`config.mk`:
```
export PLATFORM = asap7
export DESIGN_NAME = period_meter_flat
export DESIGN_NICKNAME = d
export VERILOG_FILES = /design/src/rtl/period_meter_if.sv /design/src/rtl/period_meter.sv /design/src/flat_wrapper.sv
export SDC_FILE = /design/constraint.sdc
export NUM_CORES = 1
export LEC_CHECK = 0
export ABC_CLOCK_PERIOD_IN_PS = 370
export BUFFER_PORTS_ARGS = -buffer_cell BUFx2_ASAP7_75t_R
export CAP_MARGIN = 20
export CORE_ASPECT_RATIO = 1.4
export CORE_MARGIN = 1
export CORE_UTILIZATION = 50
export CORNER = BC
export DETAILED_ROUTE_END_ITERATION = 12
export PLACE_DENSITY_LB_ADDON = 0.15
export SYNTH_ARGS = -nofsm -noshare
export SYNTH_HDL_FRONTEND = slang
export SYNTH_SLANG_ARGS = --single-unit
```
`constraint.sdc`:
```
# times in ps, capacitances in fF
create_clock -name clockin -period 370 [get_ports clockin]
set_input_delay 37 -clock clockin [delete_from_list [all_inputs] [get_ports clockin]]
set_output_delay 37 -clock clockin [all_outputs]
set_load 5 [all_outputs]
```
`src/rtl/period_meter_if.sv`:
```
// Measurement bus for period_meter: slow input and clear pulse in, period/high-time results out.
// The slave modport is the meter itself; the master modport is whoever drives the input and reads results.
interface period_meter_if #(
    parameter int WIDTH = 32
);
    logic             sig_in;
    logic             ovf_clr;
    logic [WIDTH-1:0] period;
    logic [WIDTH-1:0] high_time;
    logic             period_valid;
    logic             overflow;

    modport master (
        output sig_in, ovf_clr,
        input  period, high_time, period_valid, overflow
    );

    modport slave (
        input  sig_in, ovf_clr,
        output period, high_time, period_valid, overflow
    );
endinterface

```
`src/rtl/period_meter.sv`:
```
// Recovers period and high time of a slow asynchronous signal in clockin cycles.
// Define PERIOD_METER_DUTY_EN to build the high-time counter; otherwise high_time is tied to zero.
module period_meter #(
    parameter int WIDTH       = 32,
    parameter int SYNC_STAGES = 2
) (
    input  logic          clockin,
    input  logic          reset_n,
    period_meter_if.slave bus
);
    localparam logic [WIDTH-1:0] CNT_MAX  = {WIDTH{1'b1}};
    localparam logic [WIDTH-1:0] CNT_ONE  = {{(WIDTH-1){1'b0}}, 1'b1};
    localparam logic [WIDTH-1:0] CNT_ZERO = {WIDTH{1'b0}};

    typedef enum logic [1:0] {
        WAIT_FIRST = 2'd0,
        MEASURE    = 2'd1,
        STALLED    = 2'd2
    } state_t;

    logic [SYNC_STAGES-1:0] sync_r;
    logic                   s_prev_r;
    logic                   s_sync_s;
    logic                   rise_s;
    state_t                 state_r, state_s;
    logic [WIDTH-1:0]       count_r, count_s;
    logic [WIDTH-1:0]       period_r, period_s;
    logic                   valid_r, valid_s;
    logic                   ovf_r, ovf_s;
    logic                   load_s;
    logic                   inc_s;

    assign s_sync_s = sync_r[SYNC_STAGES-1];
    assign rise_s   = s_sync_s & ~s_prev_r;

    // Input synchroniser chain plus the edge-detect delay flop.
    always_ff @(posedge clockin) begin
        if (!reset_n) begin
            sync_r   <= {SYNC_STAGES{1'b0}};
            s_prev_r <= 1'b0;
        end else begin
            sync_r   <= {sync_r[SYNC_STAGES-2:0], bus.sig_in};
            s_prev_r <= s_sync_s;
        end
    end

    // Next-state, counter control and result capture; a rise only publishes from MEASURE.
    always_comb begin
        state_s  = state_r;
        period_s = period_r;
        valid_s  = 1'b0;
        ovf_s    = ovf_r & ~bus.ovf_clr;
        load_s   = 1'b0;
        inc_s    = 1'b0;
        case (state_r)
            WAIT_FIRST, STALLED: begin
                if (rise_s) begin
                    load_s  = 1'b1;
                    state_s = MEASURE;
                end else begin
                    state_s = state_r;
                end
            end
            MEASURE: begin
                if (rise_s) begin
                    load_s   = 1'b1;
                    period_s = count_r;
                    valid_s  = 1'b1;
                end else if (count_r == CNT_MAX) begin
                    // Saturate instead of wrapping; the set overrides a same-cycle clear.
                    state_s = STALLED;
                    ovf_s   = 1'b1;
                end else begin
                    inc_s = 1'b1;
                end
            end
            default: begin
                state_s = WAIT_FIRST;
            end
        endcase
        if (load_s) begin
            count_s = CNT_ONE;
        end else if (inc_s) begin
            count_s = count_r + CNT_ONE;
        end else begin
            count_s = count_r;
        end
    end

    // State, period counter and registered outputs.
    always_ff @(posedge clockin) begin
        if (!reset_n) begin
            state_r  <= WAIT_FIRST;
            count_r  <= CNT_ZERO;
            period_r <= CNT_ZERO;
            valid_r  <= 1'b0;
            ovf_r    <= 1'b0;
        end else begin
            state_r  <= state_s;
            count_r  <= count_s;
            period_r <= period_s;
            valid_r  <= valid_s;
            ovf_r    <= ovf_s;
        end
    end

`ifdef PERIOD_METER_DUTY_EN
    logic [WIDTH-1:0] hcount_r, hcount_s;
    logic [WIDTH-1:0] high_r, high_s;

    // High-time counter follows the period counter's load/increment decisions.
    always_comb begin
        hcount_s = hcount_r;
        high_s   = high_r;
        if (load_s) begin
            hcount_s = CNT_ONE;
        end else if (inc_s && s_sync_s) begin
            hcount_s = hcount_r + CNT_ONE;
        end else begin
            hcount_s = hcount_r;
        end
        if (valid_s) begin
            high_s = hcount_r;
        end else begin
            high_s = high_r;
        end
    end

    // High-time counter and published high time.
    always_ff @(posedge clockin) begin
        if (!reset_n) begin
            hcount_r <= CNT_ZERO;
            high_r   <= CNT_ZERO;
        end else begin
            hcount_r <= hcount_s;
            high_r   <= high_s;
        end
    end

    assign bus.high_time = high_r;
`else
    assign bus.high_time = CNT_ZERO;
`endif

    assign bus.period       = period_r;
    assign bus.period_valid = valid_r;
    assign bus.overflow     = ovf_r;
endmodule

```
`src/flat_wrapper.sv`:
```
// flat-port wrapper written by rule: the top's interface ports become plain ports
module period_meter_flat 
#(
    parameter int WIDTH       = 32,
    parameter int SYNC_STAGES = 2
)
  (clockin, reset_n, bus_sig_in, bus_ovf_clr, bus_period, bus_high_time, bus_period_valid, bus_overflow);
  period_meter_if #(.WIDTH(WIDTH)) bus_i ();
  input  logic clockin;
  input  logic reset_n;
  input wire logic [$bits(bus_i.sig_in)-1:0] bus_sig_in;
  input wire logic [$bits(bus_i.ovf_clr)-1:0] bus_ovf_clr;
  output wire logic [$bits(bus_i.period)-1:0] bus_period;
  output wire logic [$bits(bus_i.high_time)-1:0] bus_high_time;
  output wire logic [$bits(bus_i.period_valid)-1:0] bus_period_valid;
  output wire logic [$bits(bus_i.overflow)-1:0] bus_overflow;
  assign bus_i.sig_in = bus_sig_in;
  assign bus_i.ovf_clr = bus_ovf_clr;
  assign bus_period = bus_i.period;
  assign bus_high_time = bus_i.high_time;
  assign bus_period_valid = bus_i.period_valid;
  assign bus_overflow = bus_i.overflow;
  period_meter #(.WIDTH(WIDTH), .SYNC_STAGES(SYNC_STAGES)) u_core (.clockin(clockin), .reset_n(reset_n), .bus(bus_i));
endmodule
```
Word level (Yosys, flattened, before mapping)
Index checks and enable logic that the tools add are counted.
{"block": "op_classes", "div_mod_pow": 0, "multipliers": 0, "eq_ne": 6, "mux": 14, "n_addsub": 1, "order_cmp": 0, "bitwise": 5, "n_reduce_logical": 8, "n_shift": 0}
{"op": "32-bit by 1-bit adder with 32-bit output, second input constant", "count": 1}
{"op": "32-bit == test, second input constant", "count": 1}
{"op": "1-bit two-way mux", "count": 10}
{"op": "2-bit two-way mux", "count": 3}
{"op": "2-bit by 1-bit inequality test with 1-bit output, second input constant", "count": 2}
{"op": "2-bit one-hot mux with 2 select lines", "count": 1}
{"op": "2-bit AND reduction", "count": 2}
{"op": "2-bit OR reduction", "count": 2}
{"op": "1-bit inverter", "count": 3}
{"op": "3-bit AND reduction", "count": 1}
{"op": "3-bit OR reduction", "count": 1}
{"op": "1-bit AND", "count": 2}
{"op": "2-bit by 1-bit == test with 1-bit output, second input constant", "count": 1}
{"op": "2-bit == test, second input constant", "count": 1}
{"op": "2-bit zero test", "count": 1}
{"op": "2-bit inequality test, second input constant", "count": 1}
{"op": "2-bit nonzero test", "count": 1}
{"block": "word_totals", "input_bits": 4, "memories": 0, "register_bits": 71, "mem_bits_rw": 0, "latch_bits": 0, "output_inout_bits": 66, "rom_bits": 0, "wordCells": 42}

Longest topological paths before layout
Gate-level depths: netlist (run 1).
{"block": "logic_depth", "ltp_word": 6, "mapped_depth": 8, "depth_no_buf": 6}

Least setup slack after synthesis (run 1)
No wires, ideal clock.
{"block": "synth_timing", "path_kind": "flip-flop to flip-flop", "startpoint": "reg u_core.count_r[0]", "endpoint": "reg u_core.count_r[8]", "arrival_time_ps": 263.6, "setup_slack_ps": 96.3, "required_time_ps": 359.9, "path_buffers": 2, "period_less_slack_ps": 273.7, "setup_time_ps": 10.1, "stages_incl_launch_ff": 9, "cell_sequence": "DFFHQNx1 OR5x2 OR2x2 BUFx6f OR5x2 OAI21x1 BUFx6f OAI21x1 OA211x2"}
{"block": "synth_between", "elab_chain_len": 4, "elab_cells_between_ends": 5, "cone_classes": "1 x add/sub; 1 x eq/ne; 3 x mux"}
{"item": "start, declared", "line_no": "period_meter.sv:26", "rtl": "logic [WIDTH-1:0] count_r, count_s;"}
{"item": "start signal, assigned", "line_no": "period_meter.sv:100", "rtl": "count_r <= count_s;"}
{"item": "parallel branches: the longest is 4 deep, another holds 32-bit by 1-bit adder with 32-bit output"}
Parallel ways; which one is timed is not known.
A chain may end at the register's enable or synchronous reset.

Final worst setup path (run 1)
{"block": "layout_timing", "startpoint": "reg u_core.count_r[0]", "endpoint": "reg u_core.count_r[12]"}
The elaborated chain is that of the path after synthesis.

==> results.toml, run 1 <==
[synthesis]
syn-mean-instance-area_um2 = 0.124
synthAdderAreaFrac = 0
yosys.cell_count.top_type = "INVx1"
synth_largest_area_cell = "DFFHQNx1"
synthTopCellsByCount = "INVx1 (73), DFFHQNx1 (71), BUFx2 (49)"
synthTopCellsByArea = "DFFHQNx1 (43%), OA211x2 (10%), BUFx2 (7.3%)"
syn-cell-area_um2 = 48.7
synth-xor-area-share = 0.0363
synth.distinct_cells = 27
synth_warnings = 1
netlist.area_leader.share = 0.426
yosys.area_share.simple = 0.158
async_reset_ff_frac = 0
ys_seq_area_frac = 0.426
syn_inst = 391
synth_comb_area_leader = "compound AO/OA/AOI/OAI gates"
synth-seq-cells = 71
synth_compound_area_frac = 0.231
ys.flop_type = "DFFHQNx1"

[cells_and_area]
area_growth_pct = 9.89
finalNetCount = 424
n_antenna_cell = 0
fin_util = 0.571
drive_above_1_share = 0.329
final.fill_count = 536

[sta]
slew_headroom = 0.498
period_needed_ps = 294
fmaxAchievable_mhz = 3410
fin_worst_skew_ps = 2.50
slew_viol_final = 0
finalSetupViolations = 0
setup_slack_ps = 76.3
fin_setup_tns_ps = 0
worstMarginPinSlew_ps = 161
rsz0062_at_grt = "no"
post-route-period-util = 0.794
whs_ps = 6.74
final-hold-violation-count = 0

[placed_design]
io_buffers = 37
place_ws_ps = 76.9
place_congestion = 0.518
dpl.hpwl_um = 588

[global_routing]
grt_util_all_layers = 0.0750
grt.overflow.total = 0
grt_pass1_vias = 3140
grt_max_degree = 42
grt_pass1_wl_mm = 1.37

[clock_network]
cts.sinks = 71
clock_latency_ps = 46
root_buffer = "BUFx4"
numCtsBuffers = 9
cts_buffer_depth = 2
htree_levels = 3
cts_tree = "done"
clk_pin_slew_ps = 17
postCtsResizedCells = 0

[drt]
ant_nets = 0
wl_m2_um = 302
drc = 0
wl_m3_um = 434
vias = 3203
drt_iter0_drc = 118
wl_per_cell_um = 1.64
vias_per_cell = 6.29
first_pass_iters = 4
wirelength_um = 835
wl_m4_um = 39

[outcome]
status = "complete, no violations"

[floorplanning]
dieArea_um2 = 141
core_area_um2 = 93.7
start_util = 0.519
fp-row-count = 42
fp.dieH_um = 13.7
die_w_um = 10.3
io_pins = 70

[setup_path]
worstSetupStartpointType = "register"
crit_chain = "OR5x2 > OR2x2 > OR5x2 > OAI21x1 > OR3x2 > AND3x1"
critPathTopFamily = "simple AND/OR/NAND/NOR gates"
cpMaxStageDelayCell = "OAI21x1"
cpMostUsedCell = "OR5x2"
critPathKind = "register to register"
cp_num_buf_inv = 0
arrival_ps = 332
critPathMaxStageDelay_ps = 55
critPathCaptureType = "register"
crit_fanout = 18
crit_required_ps = 408

[min_path]
hold_class = "input pin to register"

[power]
p_total_mw = 0.583
p_per_area_nw_per_um2 = 10900
leakage_nw = 34.4
vdd_ir_drop_max_uv = 3120

[job]
drv_cap = 0
## metal layers
layer,global-route usage,part of all wire,vias up
M1,-,-,1299
M2,0.142,0.36,1699
M3,0.163,0.52,141
M4,0.0197,0.047,64
M5,0.0416,0.071,0
M6,0,0,0
M7,0,0,-
## power by group
| part | leakage (nW) | switching, mW | internal [mW] |
|---|---|---|---|
| registers | 11.7 | 0.00208 | 0.293 |
| logic | 20.9 | 0.0319 | 0.0105 |
| clock network | 1.82 | 0.0996 | 0.147 |
| total | 34.4 | 0.134 | 0.450 |
## cell families after synthesis
family                    Yosys count
other                               1
AOI/OAI and AO/OA                 104
DFF                                71
xor gates and xnor gates           11
and+or+nand+nor                    79
buffers and inverters             125
## area by class of cell
type / count / area, um^2 / share of cell area
Sequential cell: 71 / 20.7 / 0.387
Inverter: 73 / 3.19 / 0.0597
Timing Repair Buffer: 39 / 2.86 / 0.0534
Tie cell: 32 / 1.40 / 0.0262
Tap cell: 84 / 2.45 / 0.0458
Clock buffer: 16 / 2.16 / 0.0404
Multi-Input combinational cell: 194 / 20.7 / 0.387
## placed cells by master, fill, tap and decap left out, types with 3 or more instances in the layout
master and n:
DFFHQNx1 71, NOR3x1 4, OA21x2 4, OAI21x1 12
BUFx2 39, AO21x1 39, NOR2x1 5, OA211x2 42
AOI21x1 3, OR3x1 14, AND2x2 16, XNOR2x2 11
INVx1 73, OR4x1 13, AND3x1 10, BUFx12 4
BUFx4 9, NAND2x1 4, TIELOx1 32, OR5x1 3
OR2x2 4
## worst reg2reg max path: stages (launching register included)
cell      delay [ps]
DFFHQNx1          52
OR5x2             50
OR2x2             28
OR5x2             50
OAI21x1           56
OR3x2             31
AND3x1            18
## per-stage QoR
step / cell area [um^2] / instances
after floorplan: 50.0 / 422
after global placement: 51.2 / 492
after detailed placement: 51.2 / 492
after CTS: 53.5 / 509
after global routing: 53.5 / 509
final: 53.5 / 509
## flip-flops by register name (all words and copies together) (netlist names)
name,cells
u_core.count_r,32
u_core.s_prev_r,1
u_core.bus.overflow,1
u_core.bus.period_valid,1
u_core.sync_r,2
u_core.bus.period,32
u_core.state_r,2
## path summary, 6_finish.rpt
kind,from,endpoint,slack (ps),depth (start not counted)
max,u_core.count_r[0],u_core.count_r[12],76,6
min,bus_ovf_clr,u_core.bus.overflow,7,3
max reg2reg,u_core.count_r[0],u_core.count_r[12],76,6
min reg2reg,u_core.sync_r[0],u_core.sync_r[1],34,1
## repair_timing
action / 4_1_cts / 5_1_grt
hold buffers: 1 / 0
endpoints found under the hold margin: 1 / 0
setup buffers: 0 / 0
setup endpoints to repair: 0 / 0
(Power assumes the default switching activity.)
==> run 2: changes to the inputs <==
ABC_CLOCK_PERIOD_IN_PS = 260   (was 370)
clock period = 260 ps   (was 370 ps; I/O delays follow)
==> run 2 against run 1 <==
Clock skew down 0.15 ps. Clock power up 11%. Wire length up 3.7%. Via count up 5.0%. Critical path depth up 1. Sequential cell count unchanged. Power up 30%. First-iteration DRC count down 26%. Largest power group unchanged.
==> results.toml, run 2 (same netlist as run 1, synthesis figures left out) <==
[clock_network]
cts_buffer_depth = 2
htree_levels = 3
clk_pin_slew_ps = 16
numCtsBuffers = 9
root_buffer = "BUFx4"
clock_latency_ps = 46
cts_tree = "done"
postCtsResizedCells = 0
cts.sinks = 71
hold_buffers = 2
post_cts.repair.setup_buffers = 0

[cells_and_area]
finalInstanceArea_um2 = 55.5
multi_input_area_um2 = 20.7
mostFrequentLayoutCells = "INVx1 (73), DFFHQNx1 (70), BUFx2 (43), OA211x2 (42), AO21x1 (39)"
n_antenna_cell = 0
ff_latch_area_um2 = 20.7
final.fill_count = 537
fin_util = 0.592
drive_above_1_share = 0.373
layout_commonest_cell = "INVx1"
area_growth_pct = 14.0
finalNetCount = 453

[drt]
vias = 3364
wirelength_um = 866
drc = 0
first_pass_iters = 3
drt_iter0_drc = 87
wl_per_cell_um = 1.61
vias_per_cell = 6.26
ant_nets = 0

[global_routing]
grt_util_all_layers = 0.0776
grt_pass1_wl_mm = 1.42
grt_max_degree = 41
grt_pass1_vias = 3258
grt.overflow.total = 0

[setup_path]
crit_chain = "OR5x2 > OR4x1 > OR4x1 > BUFx3 > OR3x1 > XNOR2x2 > AND2x2"
cpMostUsedCell = "OR4x1"
cpMaxStageDelayCell = "OR5x2"
worstSetupStartpointType = "register"
critPathKind = "register to register"
critPathTopFamily = "simple AND/OR/NAND/NOR gates"
crit_fanout = 6
cp_num_buf_inv = 1
critPathCaptureType = "register"
crit_required_ps = 299
arrival_ps = 281
critPathMaxStageDelay_ps = 43

[floorplanning]
fp-row-count = 42
core_area_um2 = 93.7
io_pins = 70
start_util = 0.519
die_w_um = 10.3
fp.dieH_um = 13.7
dieArea_um2 = 141

[power]
leakage_nw = 38.0
p_total_mw = 0.758
vdd_ir_drop_max_uv = 3740
p_per_area_nw_per_um2 = 13700

[sta]
slew_viol_final = 0
final-hold-violation-count = 0
finalSetupViolations = 0
rsz0062_at_grt = "no"
slew_headroom = 0.769
period_needed_ps = 243
setup_slack_ps = 17.5
post-route-period-util = 0.933
fmaxAchievable_mhz = 4120
worstMarginPinSlew_ps = 74.0
fin_worst_skew_ps = 2.36

[min_path]
hold_class = "input pin to register"

[outcome]
status = "complete, no violations"

[placed_design]
io_buffers = 37
place_area_um2 = 53.8
place_ws_ps = 14.8
place_congestion = 0.538
dpl.hpwl_um = 630

[job]
drv_cap = 0
run 2: changes by cell type in the layout (fill, tap and decap cells not counted):
| cell | change |
|---|---|
| BUFx6f | +1 |
| DFFHQNx2 | +1 |
| BUFx2 | +4 |
| DFFHQNx1 | -1 |
| BUFx3 | +27 |
| BUFx4f | -1 |
| BUFx12 | -3 |
run 2: cell type report:
class,count,share of cell area
Clock buffer,15,0.0281
Inverter,73,0.0576
Multi-Input combinational cell,194,0.373
Sequential cell,71,0.374
Tap cell,84,0.0442
Tie cell,32,0.0252
Timing Repair Buffer,68,0.0981
run 2: final timing paths:
path / from / cells after the start / slack, ps / to
max: u_core.count_r[3] / 7 / 17 / u_core.count_r[30]
min reg2reg: u_core.sync_r[0] / 1 / 33 / u_core.sync_r[1]
max reg2reg: u_core.count_r[3] / 7 / 17 / u_core.count_r[30]
min: bus_sig_in / 3 / 3 / u_core.sync_r[0]
run 2: tightest hold or removal path: stages:
cell,delay (ps)
BUFx2,11
BUFx2,12
AND2x2,12
run 2: report_power, final:
part	internal, mW	leakage [nW]	total (mW)	switching, mW
logic	0.0177	25.1	0.0649	0.0472
registers	0.417	11.7	0.419	0.00204
clock network	0.137	1.17	0.274	0.137
run 2: stage by stage:
| stage | hold WS, ps | instances | setup TNS (ps) |
|---|---|---|---|
| after floorplan | 28.2 | 422 | -40.1 |
| after detailed placement | 33.3 | 520 | 0 |
| after CTS | 1.06 | 537 | 0 |
| after global placement | 33.0 | 520 | 0 |
| final | 2.75 | 537 | 0 |
| after global routing | 0.533 | 537 | 0 |
run 2: metal layers:
layer	part of all wire	up-vias	routed length, um	track usage
M1	-	1356	-	-
M2	0.35	1792	306	0.145
M3	0.52	157	452	0.170
M4	0.062	59	54	0.0245
M5	0.061	0	53	0.0380
M6	0	0	0	0
M7	0	-	0	0
==> run 3: changes to the inputs <==
ABC_CLOCK_PERIOD_IN_PS = 280   (was 260)
clock period = 280 ps   (was 260 ps; I/O delays follow)
==> run 3 against run 2 <==
Largest cell class unchanged. Sequential power fell by 7.4%. Via count fell by 3.7%. Power down 9.3%. Critical path type unchanged.
==> results.toml, run 3 (same netlist as run 1, synthesis figures left out) <==
[setup_path]
critPathKind = "register to register"
arrival_ps = 301
worstSetupStartpointType = "register"
crit_fanout = 9
crit_required_ps = 320
critPathCaptureType = "register"

[sta]
fin_worst_skew_ps = 3.05
slew_viol_final = 0
post-route-period-util = 0.934
fin_setup_tns_ps = 0
setup_slack_ps = 18.5
finalSetupViolations = 0
whs_ps = 3.44
final-hold-violation-count = 0
period_needed_ps = 262
fmaxAchievable_mhz = 3820
worstMarginPinSlew_ps = 98.4
rsz0062_at_grt = "no"
slew_headroom = 0.693

[drt]
wirelength_um = 846
ant_nets = 0
drt_iter0_drc = 107
vias_per_cell = 6.21
wl_per_cell_um = 1.62
first_pass_iters = 4
drc = 0
vias = 3240

[floorplanning]
fp.dieH_um = 13.7
dieArea_um2 = 141
start_util = 0.519
die_w_um = 10.3
io_pins = 70
fp-row-count = 42
core_area_um2 = 93.7

[power]
p_comb_frac = 0.087
p_per_area_nw_per_um2 = 12700
swShare = 0.263
p_total_mw = 0.688
switchingPower_mw = 0.181
p_int_mw = 0.507
leakage_nw = 35.5
sequentialPowerShare = 0.565
vdd_ir_drop_max_uv = 4050
clkPwrFrac = 0.348

[clock_network]
root_buffer = "BUFx4"
cts_buffer_depth = 2
clock_latency_ps = 47
cts.sinks = 71
numCtsBuffers = 9
postCtsResizedCells = 0
clk_pin_slew_ps = 17
cts_tree = "done"
htree_levels = 3

[cells_and_area]
mostFrequentLayoutCells = "INVx1 (73), DFFHQNx1 (71), OA211x2 (42), BUFx2 (42), AO21x1 (39)"
finalNetCount = 437
ff_latch_area_um2 = 20.7
n_antenna_cell = 0
layout_commonest_cell = "INVx1"
multi_input_area_um2 = 20.7
drive_above_1_share = 0.349
final.fill_count = 529
area_growth_pct = 10.9

[global_routing]
grt_max_degree = 42
grt_pass1_wl_mm = 1.36
grt_util_all_layers = 0.0752
grt.overflow.total = 0
grt_pass1_vias = 3099

[placed_design]
place_ws_ps = 15.3
io_buffers = 37
place_congestion = 0.522
dpl.hpwl_um = 610

[outcome]
status = "complete, no violations"

[min_path]
hold_class = "input pin to register"

[job]
drv_cap = 0
run 3: changes by cell type in the layout (fill, tap and decap cells not counted), sizes merged:
cell  delta
BUF     -18
INV      +3
run 3: final cells by class:
type / count / area share
multi-input cells: 194 / 0.384
inverters: 73 / 0.0592
clock buffers: 13 / 0.0232
well taps: 84 / 0.0454
flip-flops and latches: 71 / 0.384
clock inverters: 3 / 0.00405
repair buffers: 52 / 0.0748
tie cells: 32 / 0.0259
run 3: worst paths after layout:
path	start	endpoint	slack (ps)	cells after the start
hold reg to reg	u_core.sync_r[0]	u_core.sync_r[1]	33	1
setup reg to reg	u_core.count_r[4]	u_core.count_r[18]	18	6
setup / recovery	u_core.count_r[4]	u_core.count_r[18]	18	6
hold / removal	bus_sig_in	u_core.sync_r[0]	3	3
run 3: per-layer routing:
| metal | up-vias | GRT usage | wire length (um) |
|---|---|---|---|
| M3 | 134 | 0.161 | 431 |
| M7 | - | 0 | 0 |
| M6 | 0 | 0 | 0 |
| M4 | 59 | 0.0219 | 39 |
| M2 | 1722 | 0.142 | 318 |
| M1 | 1325 | - | - |
| M5 | 0 | 0.0419 | 57 |
run 3: what timing repair did:
| item | 4_1_cts | 5_1_grt |
|---|---|---|
| setup buffers | 0 | 0 |
| endpoints found under the hold margin | 2 | 0 |
| hold buffers | 2 | 0 |
run 3: through the flow:
step                cells  utilization  area, um^2
floorplan             422            -        50.0
finish                522        0.576        54.0
global route          522        0.576        54.0
global placement      504        0.559        52.3
detailed placement    504        0.559        52.3
CTS                   522        0.576        54.0
run 3: power groups by stage:
stage          sequential (mW)  combinational, mW  clock, mW
2_1_floorplan            0.403             0.0613          0
3_3_place_gp             0.402             0.0585          0
3_5_place_dp             0.402             0.0587          0
4_1_cts                  0.389             0.0593      0.242
5_1_grt                  0.388             0.0622      0.255
6_report                 0.388             0.0596      0.240
run 3: worst max-delay path: stages (launching register included):
cell	delay [ps]
DFFHQNx1	46
OR5x2	51
OR4x1	31
OR4x1	49
OR4x1	39
XNOR2x2	24
AND2x2	14
